## src/rtl/wb_arbiter_pkg.sv

```systemverilog
// Shared definitions for the write-back arbiter: source encodings and
// default widths. Optional starvation guard macro: WB_STARVE_GUARD_EN.
package wb_arbiter_pkg;

    localparam int DEF_DATA_W    = 8;
    localparam int DEF_ADDR_W    = 3;
    localparam int DEF_MAX_STALL = 3;

    // Source tag carried alongside each register-file write.
    typedef enum logic {
        WB_SRC_ALU = 1'b0,
        WB_SRC_MEM = 1'b1
    } wb_src_e;

endpackage

```

## src/rtl/wb_arbiter_hold_entry.sv

```systemverilog
// Single-slot holding entry for one write-back source. It accepts a new
// result whenever it is empty or is being drained in the same cycle.
// Flush and reset both drop the slot and block the handshake.
module wb_hold_entry #(
    parameter int DATA_W = 8,
    parameter int ADDR_W = 3
) (
    input  logic              clk,
    input  logic              reset,
    input  logic              flush,
    input  logic              in_valid,
    output logic              in_ready,
    input  logic [ADDR_W-1:0] in_rd,
    input  logic [DATA_W-1:0] in_data,
    input  logic              grant,
    output logic              pending,
    output logic [ADDR_W-1:0] rd,
    output logic [DATA_W-1:0] data
);

    logic              pending_d, pending_q;
    logic [ADDR_W-1:0] rd_d, rd_q;
    logic [DATA_W-1:0] data_d, data_q;
    logic              ready_c;
    logic              take_c;

    // Handshake and next-state of the slot; a refill wins over a drain.
    always_comb begin
        ready_c   = reset && !flush && (!pending_q || grant);
        take_c    = in_valid && ready_c;
        pending_d = pending_q;
        rd_d      = rd_q;
        data_d    = data_q;
        if (flush) begin
            pending_d = 1'b0;
        end else if (take_c) begin
            pending_d = 1'b1;
            rd_d      = in_rd;
            data_d    = in_data;
        end else if (grant) begin
            pending_d = 1'b0;
        end
    end

    // Slot registers with synchronous active-low reset.
    always_ff @(posedge clk) begin
        if (!reset) begin
            pending_q <= 1'b0;
            rd_q      <= '0;
            data_q    <= '0;
        end else begin
            pending_q <= pending_d;
            rd_q      <= rd_d;
            data_q    <= data_d;
        end
    end

    assign in_ready = ready_c;
    assign pending  = pending_q;
    assign rd       = rd_q;
    assign data     = data_q;

endmodule

```

## src/rtl/wb_arbiter.sv

```systemverilog
// Write-back arbiter: merges ALU results and load data into one registered
// register-file write port. Memory normally wins; with WB_STARVE_GUARD_EN
// defined, an ALU entry that has lost MAX_STALL times in a row is forced
// through unless both target the same register (load-then-ALU order).
module wb_arbiter
    import wb_arbiter_pkg::*;
#(
    parameter int DATA_W    = DEF_DATA_W,
    parameter int ADDR_W    = DEF_ADDR_W,
    parameter int MAX_STALL = DEF_MAX_STALL
) (
    input  logic                           clk,
    input  logic                           reset,
    input  logic                           flush,
    input  logic                           alu_valid,
    output logic                           alu_ready,
    input  logic [ADDR_W-1:0]              alu_rd,
    input  logic [DATA_W-1:0]              alu_data,
    input  logic                           mem_valid,
    output logic                           mem_ready,
    input  logic [ADDR_W-1:0]              mem_rd,
    input  logic [DATA_W-1:0]              mem_data,
    output logic                           rf_we,
    output logic [ADDR_W-1:0]              rf_waddr,
    output logic [DATA_W-1:0]              rf_wdata,
    output logic                           wb_src,
    output logic [$clog2(MAX_STALL+1)-1:0] stall_cnt
);

    localparam int                 STALL_W   = $clog2(MAX_STALL + 1);
    localparam logic [STALL_W-1:0] STALL_MAX = STALL_W'(MAX_STALL);

    logic              alu_pend, mem_pend;
    logic [ADDR_W-1:0] alu_rd_h, mem_rd_h;
    logic [DATA_W-1:0] alu_data_h, mem_data_h;
    logic              alu_grant, mem_grant;
    logic              both_pend, guard_hit;

    logic               rf_we_d, rf_we_q;
    logic [ADDR_W-1:0]  rf_waddr_d, rf_waddr_q;
    logic [DATA_W-1:0]  rf_wdata_d, rf_wdata_q;
    wb_src_e            src_d, src_q;
    logic [STALL_W-1:0] stall_cnt_d, stall_cnt_q;

    wb_hold_entry #(
        .DATA_W (DATA_W),
        .ADDR_W (ADDR_W)
    ) u_alu_entry (
        .clk      (clk),
        .reset    (reset),
        .flush    (flush),
        .in_valid (alu_valid),
        .in_ready (alu_ready),
        .in_rd    (alu_rd),
        .in_data  (alu_data),
        .grant    (alu_grant),
        .pending  (alu_pend),
        .rd       (alu_rd_h),
        .data     (alu_data_h)
    );

    wb_hold_entry #(
        .DATA_W (DATA_W),
        .ADDR_W (ADDR_W)
    ) u_mem_entry (
        .clk      (clk),
        .reset    (reset),
        .flush    (flush),
        .in_valid (mem_valid),
        .in_ready (mem_ready),
        .in_rd    (mem_rd),
        .in_data  (mem_data),
        .grant    (mem_grant),
        .pending  (mem_pend),
        .rd       (mem_rd_h),
        .data     (mem_data_h)
    );

    // Grant selection from the held entries only; memory wins ties.
    always_comb begin
        both_pend = alu_pend && mem_pend;
`ifdef WB_STARVE_GUARD_EN
        // Same destination keeps memory first so the ALU value lands last.
        guard_hit = both_pend && (stall_cnt_q == STALL_MAX) && (alu_rd_h != mem_rd_h);
`else
        guard_hit = 1'b0;
`endif
        alu_grant = alu_pend && (!mem_pend || guard_hit);
        mem_grant = mem_pend && !alu_grant;
    end

    // Next write-port values and ALU-loss counter; flush suppresses any write.
    always_comb begin
        rf_we_d     = 1'b0;
        rf_waddr_d  = rf_waddr_q;
        rf_wdata_d  = rf_wdata_q;
        src_d       = src_q;
        stall_cnt_d = '0;
        if (!flush) begin
            if (mem_grant) begin
                rf_we_d    = (mem_rd_h != '0);
                rf_waddr_d = mem_rd_h;
                rf_wdata_d = mem_data_h;
                src_d      = WB_SRC_MEM;
            end else if (alu_grant) begin
                rf_we_d    = (alu_rd_h != '0);
                rf_waddr_d = alu_rd_h;
                rf_wdata_d = alu_data_h;
                src_d      = WB_SRC_ALU;
            end
            if (both_pend && mem_grant) begin
                stall_cnt_d = (stall_cnt_q == STALL_MAX) ? stall_cnt_q
                                                         : stall_cnt_q + STALL_W'(1);
            end
        end
    end

    // Registered write port and counter with synchronous active-low reset.
    always_ff @(posedge clk) begin
        if (!reset) begin
            rf_we_q     <= 1'b0;
            rf_waddr_q  <= '0;
            rf_wdata_q  <= '0;
            src_q       <= WB_SRC_ALU;
            stall_cnt_q <= '0;
        end else begin
            rf_we_q     <= rf_we_d;
            rf_waddr_q  <= rf_waddr_d;
            rf_wdata_q  <= rf_wdata_d;
            src_q       <= src_d;
            stall_cnt_q <= stall_cnt_d;
        end
    end

    assign rf_we     = rf_we_q;
    assign rf_waddr  = rf_waddr_q;
    assign rf_wdata  = rf_wdata_q;
    assign wb_src    = src_q;
    assign stall_cnt = stall_cnt_q;

endmodule

```

## config.mk

```make
export PLATFORM = ihp-sg13g2
export DESIGN_NAME = wb_arbiter
export DESIGN_NICKNAME = d
export VERILOG_FILES = /design/src/rtl/wb_arbiter_pkg.sv /design/src/rtl/wb_arbiter_hold_entry.sv /design/src/rtl/wb_arbiter.sv
export SDC_FILE = /design/constraint.sdc
export NUM_CORES = 1
export LEC_CHECK = 0
export BUFFER_PORTS_ARGS = -buffer_cell sg13g2_buf_2
export CORE_UTILIZATION = 50
export CTS_BUF_LIST = sg13g2_buf_2
export CTS_CLUSTER_SIZE = 6
export DETAILED_ROUTE_END_ITERATION = 12
export PLACE_DENSITY = 0.9
export SLEW_MARGIN = 10
export SYNTH_ARGS = -nofsm -noshare
export SYNTH_HDL_FRONTEND = slang
export SYNTH_SLANG_ARGS = --single-unit
```

## constraint.sdc

```tcl
create_clock -name clk -period 0.8 [get_ports clk]
set_input_delay 0.16 -clock clk [delete_from_list [all_inputs] [get_ports clk]]
set_output_delay 0.16 -clock clk [all_outputs]
set_load 0.005 [all_outputs]
```

**Yosys cells after proc, flatten, opt, wreduce, memory -nomap -nowiden**

Index checks and enable logic that the tools add are counted.

- Add/subtract/negate cells: 1
- $mul: 0
- Divide/modulo/power cells: 0
- Order comparisons: 0
- Equality and inequality tests: 1
- Shift operators: 0
- Multiplexer cells: 11
- Bitwise operators: 3
- Reductions and logical operators: 25

Operators with widths:

| operator | number |
|---|---|
| 8-bit two-way mux | 2 |
| 1-bit logical AND | 9 |
| 1-bit two-way mux | 7 |
| 3-bit two-way mux | 2 |
| 2-bit AND reduction | 3 |
| 2-bit nonzero test | 3 |
| 3-bit nonzero test | 2 |
| 1-bit logical NOT | 4 |
| 1-bit inverter | 3 |
| 3-bit OR reduction | 1 |
| 2-bit by 1-bit adder with 2-bit output, second input constant | 1 |
| 2-bit == test, second input constant | 1 |
| 1-bit logical OR | 2 |
| 2-bit OR reduction | 1 |

- Register bits: 39
- Bits in latches: 0
- Memory bits (writable): 0
- Bits in read-only memories: 0
- Input port bits: 27
- Output and inout bits: 17
- Memories kept: 0

**Logic depth before layout (Yosys ltp)**

Gate-level depths: netlist of the first run.

- Word-level depth: 8
- Gate-level depth with buffers: 6
- Mapped depth without buffers: 5

**By module**

Synthesis of the first run repeated with hierarchy kept, for this count alone.

- Cell total of the unflattened synthesis: 170
- Area total of the unflattened synthesis: 3,732.1 um^2

By module, submodules not included:

| module | times used | cells an instance | area an instance (um^2) |
|---|---|---|---|
| wb_hold_entry | 2 | 43 | 999.7 |
| wb_arbiter | 1 | 84 | 1,732.7 |

**Worst setup path after synthesis of the first run**

No wires, ideal clock.

- Path kind: input to register
- Start point: in reset
- End point: reg u_alu_entry.data_q[0] (netlist: u_alu_entry.data[0])
- Library setup time: 0.122 ns
- Arrival time: 0.729 ns
- Data required time: 0.678 ns
- Path slack: -0.051 ns
- Stages: 6
- Buffers on the path: 2
- Cells stage by stage: buf_8 nand2_2 inv_4 and3_2 buf_8 mux2_1

- Cells in the longest elaborated chain, start to end: 4

RTL lines:

| item | line | RTL |
|---|---|---|
| from (decl) | wb_arbiter.sv:13 | `input logic reset,` |
| 1-bit logical AND (2 in series) | wb_arbiter_hold_entry.sv:29 | `ready_c = reset && !flush && (!pending_q \|\| grant);` |
| 1-bit logical AND | wb_arbiter_hold_entry.sv:30 | `take_c = in_valid && ready_c;` |
| 2-bit AND reduction (no source line) | n/a |  |
| to (signal assigned) | wb_arbiter_hold_entry.sv:54 | `data_q <= data_d;` |
| to (decl) | wb_arbiter_hold_entry.sv:23 | `logic [DATA_W-1:0] data_d, data_q;` |

Parallel ways exist; a longest one is shown, timed or not.
A chain may end at the register's enable or synchronous reset.

**Worst setup path in the final report of the first run**

- Start point: reg u_alu_entry.pending_q (netlist: u_alu_entry.pending)
- End point: out alu_ready

- Cells in the longest elaborated chain, start to end: 3
- Elaborated cells between the ends (all ways): 4
- Those cells by class: reduce/logical: 4

RTL lines:

| item | line | RTL |
|---|---|---|
| from (decl) | wb_arbiter_hold_entry.sv:21 | `logic pending_d, pending_q;` |
| from (signal assigned) | wb_arbiter_hold_entry.sv:52 | `pending_q <= pending_d;` |
| 1-bit logical NOT or 1-bit logical AND (tied branches) | wb_arbiter_hold_entry.sv:29, wb_arbiter.sv:88 |  |
| 1-bit logical OR * | wb_arbiter_hold_entry.sv:29 |  |
| 1-bit logical AND * | wb_arbiter_hold_entry.sv:29 |  |
| to (decl) | wb_arbiter.sv:16 | `output logic alu_ready,` |

Mark *: on every way between the ends. The rest lies on a longest branch, timed or not.

==> metrics.txt, run 1 <==
Syn Inst Count=177; clock sink count=39; fin. max-slew vios=0; register area share after synthesis=56.86%; Avg Inst Size Synth=18.98 µm²; combinational family with the most area after synthesis=simple AND/OR/NAND/NOR gates; setup TNS=-591.6 ps; worst vdd ir=0.01091 V; Row Count=21; Synth top area share=56.86%; power density cells=862.6 nW/µm²; # hold bufs at CTS=0; via count=1462; Ports=44; crit share post-route=110.6%; Core ar.=6477 µm²; Die Span Y=117.0 µm; Power, Total=3.730 mW; Finished Layout Cells=287; setup violators final=12; YS warnings=1; Worst Skew=6.741 ps; die footprint=13680 µm²; vias per cell=5.094; Main synth FF type=dfrbpq_1; mux cell area share after synthesis=11.88%; starting DRC count in detailed routing=66; GPL Wtd Cong=0.4822; routed len/inst=21.19 µm; area leader, netlist=dfrbpq_1; XOR/XNOR Fraction of Synth Area=0%; simple-gate share of the synthesized area=18.79%; max-cap check violation count=0; Metal3 routed WL=2443 µm; Slew headroom=94.59%; initial antenna violation count=0; port bufs=43; min cycle time layout=885.1 ps; grt ovf=0; CTS H-tree depth=3; library cells used by synthesis=25; Global Route Usage Sum=6.507%; CP Max Fanout=2; most common cell in the synthesized netlist=dfrbpq_1; DIE WIDTH=117.0 µm; post-detail-place hpwl=4699 µm; Num CTS Buffers=9; violated checks=negative setup slack; CTS tree=done; Metal4 Wirelength=143 µm; Leak=159.3 nW; crit path DAT=730 ps; drt first pass iters=4; DRC Markers=0; n_taps=0; clk slew on worst S/H paths=60 ps; Slew @ Worst Pin=135.7 ps; crit path capture type=primary output; critical path class=reg2out; PnR worst setup slack=-85.06 ps; Clock Latency Late Sink=250 ps; largest net degree at the start of global routing=9; clock root buffer=buf_2; layout cell share with drive strength beyond 1=26.83%; Worst Setup Start Kind=flop; Post-DRT Antenna Nets=0; WL Metal2=3496 µm; unrepaired setup endpoints after global routing=true; antenna cells=0; CTS max path bufs=2; max-fanout violation count=0; Hold WC Path Type=in2reg; Fmax achieved=1130 MHz; area grow syn2layout=28.67%; fin nets=315; Seq cells post-synth=39; status=finished with violations; leading post-synthesis cells by cell area=dfrbpq_1 57%, mux2_1 12%, nor3_1 6.7%; cell count after placement=274; final WL=6082 µm; Hold Vio Cnt, Final=0; CP required=640 ps; most frequent cells after synthesis=39 x dfrbpq_1, 25 x nor3_1, 22 x mux2_1; Mapped Area=3360 µm²; vias in the first global route=1617; first-pass GRT wire length=9662 µm; post-synthesis compound-gate area fraction=6.802%; Initial Util=51.88%
[critical path, cell delays in order, from the launching register on]
cell,delay [ps]
dfrbpq_2,200
nand2_2,60
buf_2,80
and2_1,70
buf_2,70
[logic make-up after synthesis]
| logic type | Yosys count |
|---|---|
| muxes | 22 |
| and+or+nand+nor | 71 |
| other | 1 |
| buffers and inverters | 19 |
| DFF | 39 |
| AOI/OAI and AO/OA | 25 |
[timing repair]
action	in CTS	in global routing
endpoints found under the setup margin	19	14
resized for setup	4	4
setup buffers	3	0
pin swaps	2	1
endpoints found under the hold margin	0	0
[flip-flops by register name (all words and copies together), names as in the netlist]
| signal | flops |
|---|---|
| rf_wdata | 8 |
| u_alu_entry.data | 8 |
| u_mem_entry.data | 8 |
| rf_waddr | 3 |
| u_alu_entry.rd | 3 |
| u_mem_entry.rd | 3 |
| stall_cnt | 2 |
| rf_we | 1 |
| u_alu_entry.pending | 1 |
| u_mem_entry.pending | 1 |
| wb_src | 1 |
[metal layers]
metal | track usage (%) | vias to the layer above | part of all wire, %
Metal5 | 0 | - | 0
Metal4 | 0 | 0 | 2.4
Metal3 | 9.689 | 26 | 40
Metal2 | 17.34 | 614 | 57
Metal1 | - | 822 | -
[cell type report]
class | instances | area [µm²]
fillers | 312 | 2154
inverters | 5 | 34.47
clock inverters | 1 | 5.443
repair buffers | 76 | 731.2
multi-input cells | 118 | 1274
clock buffers | 9 | 81.65
flip-flops and latches | 39 | 1914
tie cells | 39 | 283.0
[power by group]
| group | internal (mW) | switching (mW) |
|---|---|---|
| Sequential | 2.74 | 0.0350 |
| Clock | 0.225 | 0.396 |
| Combinational | 0.176 | 0.158 |
| Total | 3.14 | 0.590 |
[placed cells by master (no fill, tap or decap), types with 13 or more instances in the layout]
master / instances
mux2_1: 22
a21oi_1: 13
buf_2: 63
tiehi: 39
dfrbpq_1: 37
and2_1: 13
nor3_1: 25
buf_1: 17
[through the flow]
stage	hold slack (ps)	util, %	worst slack [ps]	cell area [µm²]
6_report	67.61	66.75	-85.06	4324
5_1_grt	41.88	66.75	-160.0	4324
4_1_cts	62.00	66.47	-84.53	4306
3_5_place_dp	282.7	64.48	-83.94	4177
3_3_place_gp	282.0	64.48	-68.38	4177
2_1_floorplan	258.7	-	-37.55	3663
[worst paths after layout]
path / endpoint / startpoint / cells after the start / slack, ps
setup reg to reg: rf_wdata[5]$_SDFFE_PN0P_ / u_mem_entry.pending$_SDFFE_PP0P_ / 5 / -60
hold / removal: u_mem_entry.data[4]$_SDFFE_PN0P_ / mem_data[4] / 3 / 70
setup / recovery: alu_ready / u_alu_entry.pending$_SDFFE_PP0P_ / 4 / -90
hold reg to reg: rf_wdata[6]$_SDFFE_PN0P_ / rf_wdata[6]$_SDFFE_PN0P_ / 2 / 300
No activity file was read; power rests on OpenSTA's default activity.
==> run 2, diff against run 1 <==
==> constraint.sdc (replaced) <==
create_clock -name clk -period 0.8 [get_ports clk]
set_input_delay 0.12 -clock clk [delete_from_list [all_inputs] [get_ports clk]]
set_output_delay 0.12 -clock clk [all_outputs]
set_load 0.005 [all_outputs]
==> run 2 against run 1 <==
  * The flow still finishes with violations (negative setup slack)
  * First-iteration DRC count rose by 33%
  * Clock-buffer cell count did not move
  * Power rose by 0.56%
  * Register-to-register slack barely moved
  * Wire length rose by 3.8%
  * Core utilization rose by 0.84 points
==> metrics.txt, run 2 (same netlist as run 1, synthesis figures left out) <==
hold slack=38.38 ps; commonest non-fill, non-tap cell in the layout=buf_2; unrepaired setup endpoints after global routing=true; Slew @ Worst Pin=163.2 ps; Finished Layout Cells=286; PnR worst setup slack=-71.56 ps; initial antenna violation count=0; Clock Latency Late Sink=240 ps; fin nets=314; port bufs=43; first-pass GRT wire length=10030 µm; area grow syn2layout=30.29%; setup violators final=23; CTS H-tree depth=3; largest net degree at the start of global routing=9; max-fanout violation count=0; routed len/inst=22.08 µm; Num CTS Buffers=9; vias per cell=5.129; DIE WIDTH=117.0 µm; CTS max path bufs=2; CP required=910 ps; Worst Setup Start Kind=flop; crit path capture type=flop; final WL=6316 µm; cell count after placement=272; worst vdd ir=0.007137 V; grt ovf=0; Core ar.=6477 µm²; Hold WC Path Type=in2reg; CTS tree=done; violated checks=negative setup slack; Row Count=21; min cycle time layout=871.6 ps; drt first pass iters=4; critical path class=reg2reg; worst slack, placed=-64.88 ps; hold depth=3; GPL Wtd Cong=0.4987; Global Route Usage Sum=6.701%; Ports=44; antenna cells=0; Design Area, Final=4378 µm²; CP Max Fanout=4; # hold bufs at CTS=0; Hold Vio Cnt, Final=0; post-detail-place hpwl=4921 µm; Die Span Y=117.0 µm; die footprint=13680 µm²; Worst Skew=7.574 ps; Slew headroom=93.49%; Initial Util=51.88%; fin. max-slew vios=0; clk slew on worst S/H paths=60 ps; n_taps=0; clock sink count=39; worst-case reg-to-reg path depth=5; Leak=159.6 nW; Fillers=304; Placement Cell Area=4173 µm²; crit share post-route=108.9%; starting DRC count in detailed routing=88; Final Core Density=67.59%; power density cells=856.6 nW/µm²; Fmax achieved=1147 MHz; Post-DRT Antenna Nets=0; via count=1467; commonest non-fill, non-tap cells in the layout=58 x buf_2, 39 x tiehi, 37 x dfrbpq_1; status=finished with violations; crit path DAT=980 ps; clock root buffer=buf_2; vias in the first global route=1566; DRC Markers=0; max-cap check violation count=0; layout cell share with drive strength beyond 1=27.27%
-- run 2: cell type report --
cell class	count	area [µm²]	share of cell area [%]
repair buffers	75	785.6	17.94
inverters	5	34.47	0.7874
clock buffers	9	81.65	1.865
flip-flops and latches	39	1914	43.72
tie cells	39	283.0	6.465
clock inverters	1	5.443	0.1243
multi-input cells	118	1274	29.09
-- run 2: through the flow --
stage / total power, mW / TNS (ps)
global placement: 3.126 / -556.4
CTS: 3.762 / -755.7
finish: 3.750 / -1052
floorplan: 3.002 / -63.36
detailed placement: 3.140 / -1182
global route: 3.896 / -1985
-- run 2: critical path, cell delays in order, from the launching register on --
cell and delay [ps]:
dfrbpq_2 200, buf_1 130, or2_1 110, buf_1 100
a21oi_1 80, nor3_1 110
-- run 2: worst paths after layout --
| check | start | to | slack, ps |
|---|---|---|---|
| worst min register to register | rf_wdata[0]$_SDFFE_PN0P_ | rf_wdata[0]$_SDFFE_PN0P_ | 300 |
| worst max register to register | u_alu_entry.pending$_SDFFE_PP0P_ | rf_waddr[1]$_SDFFE_PN0P_ | -70 |
| worst max-delay path | u_alu_entry.pending$_SDFFE_PP0P_ | rf_waddr[1]$_SDFFE_PN0P_ | -70 |
| worst min-delay path | mem_rd[0] | u_mem_entry.rd[0]$_SDFFE_PN0P_ | 40 |
-- run 2: repair_timing --
item | 4_1_cts | 5_1_grt
resized for setup | 8 | 5
endpoints found under the setup margin | 24 | 25
hold endpoints to repair | 0 | 0
pin swaps | 1 | 2
cloned | 0 | 0
setup buffers | 4 | 0
-- run 2: power by group --
part           switching, mW  total [mW]  internal [mW]
Combinational          0.163       0.349          0.186
Clock                  0.401       0.627          0.225
Sequential            0.0371        2.77           2.74
Total                  0.601        3.75           3.15
-- run 2: metal layers --
| layer | track usage, % | wire length (µm) | vias to the layer above | part of all wire [%] |
|---|---|---|---|---|
| Metal1 | - | - | 821 | - |
| Metal2 | 18.18 | 3521 | 621 | 56 |
| Metal3 | 9.741 | 2568 | 25 | 41 |
| Metal4 | 0 | 226 | 0 | 3.6 |
| Metal5 | 0 | 0 | - | 0 |
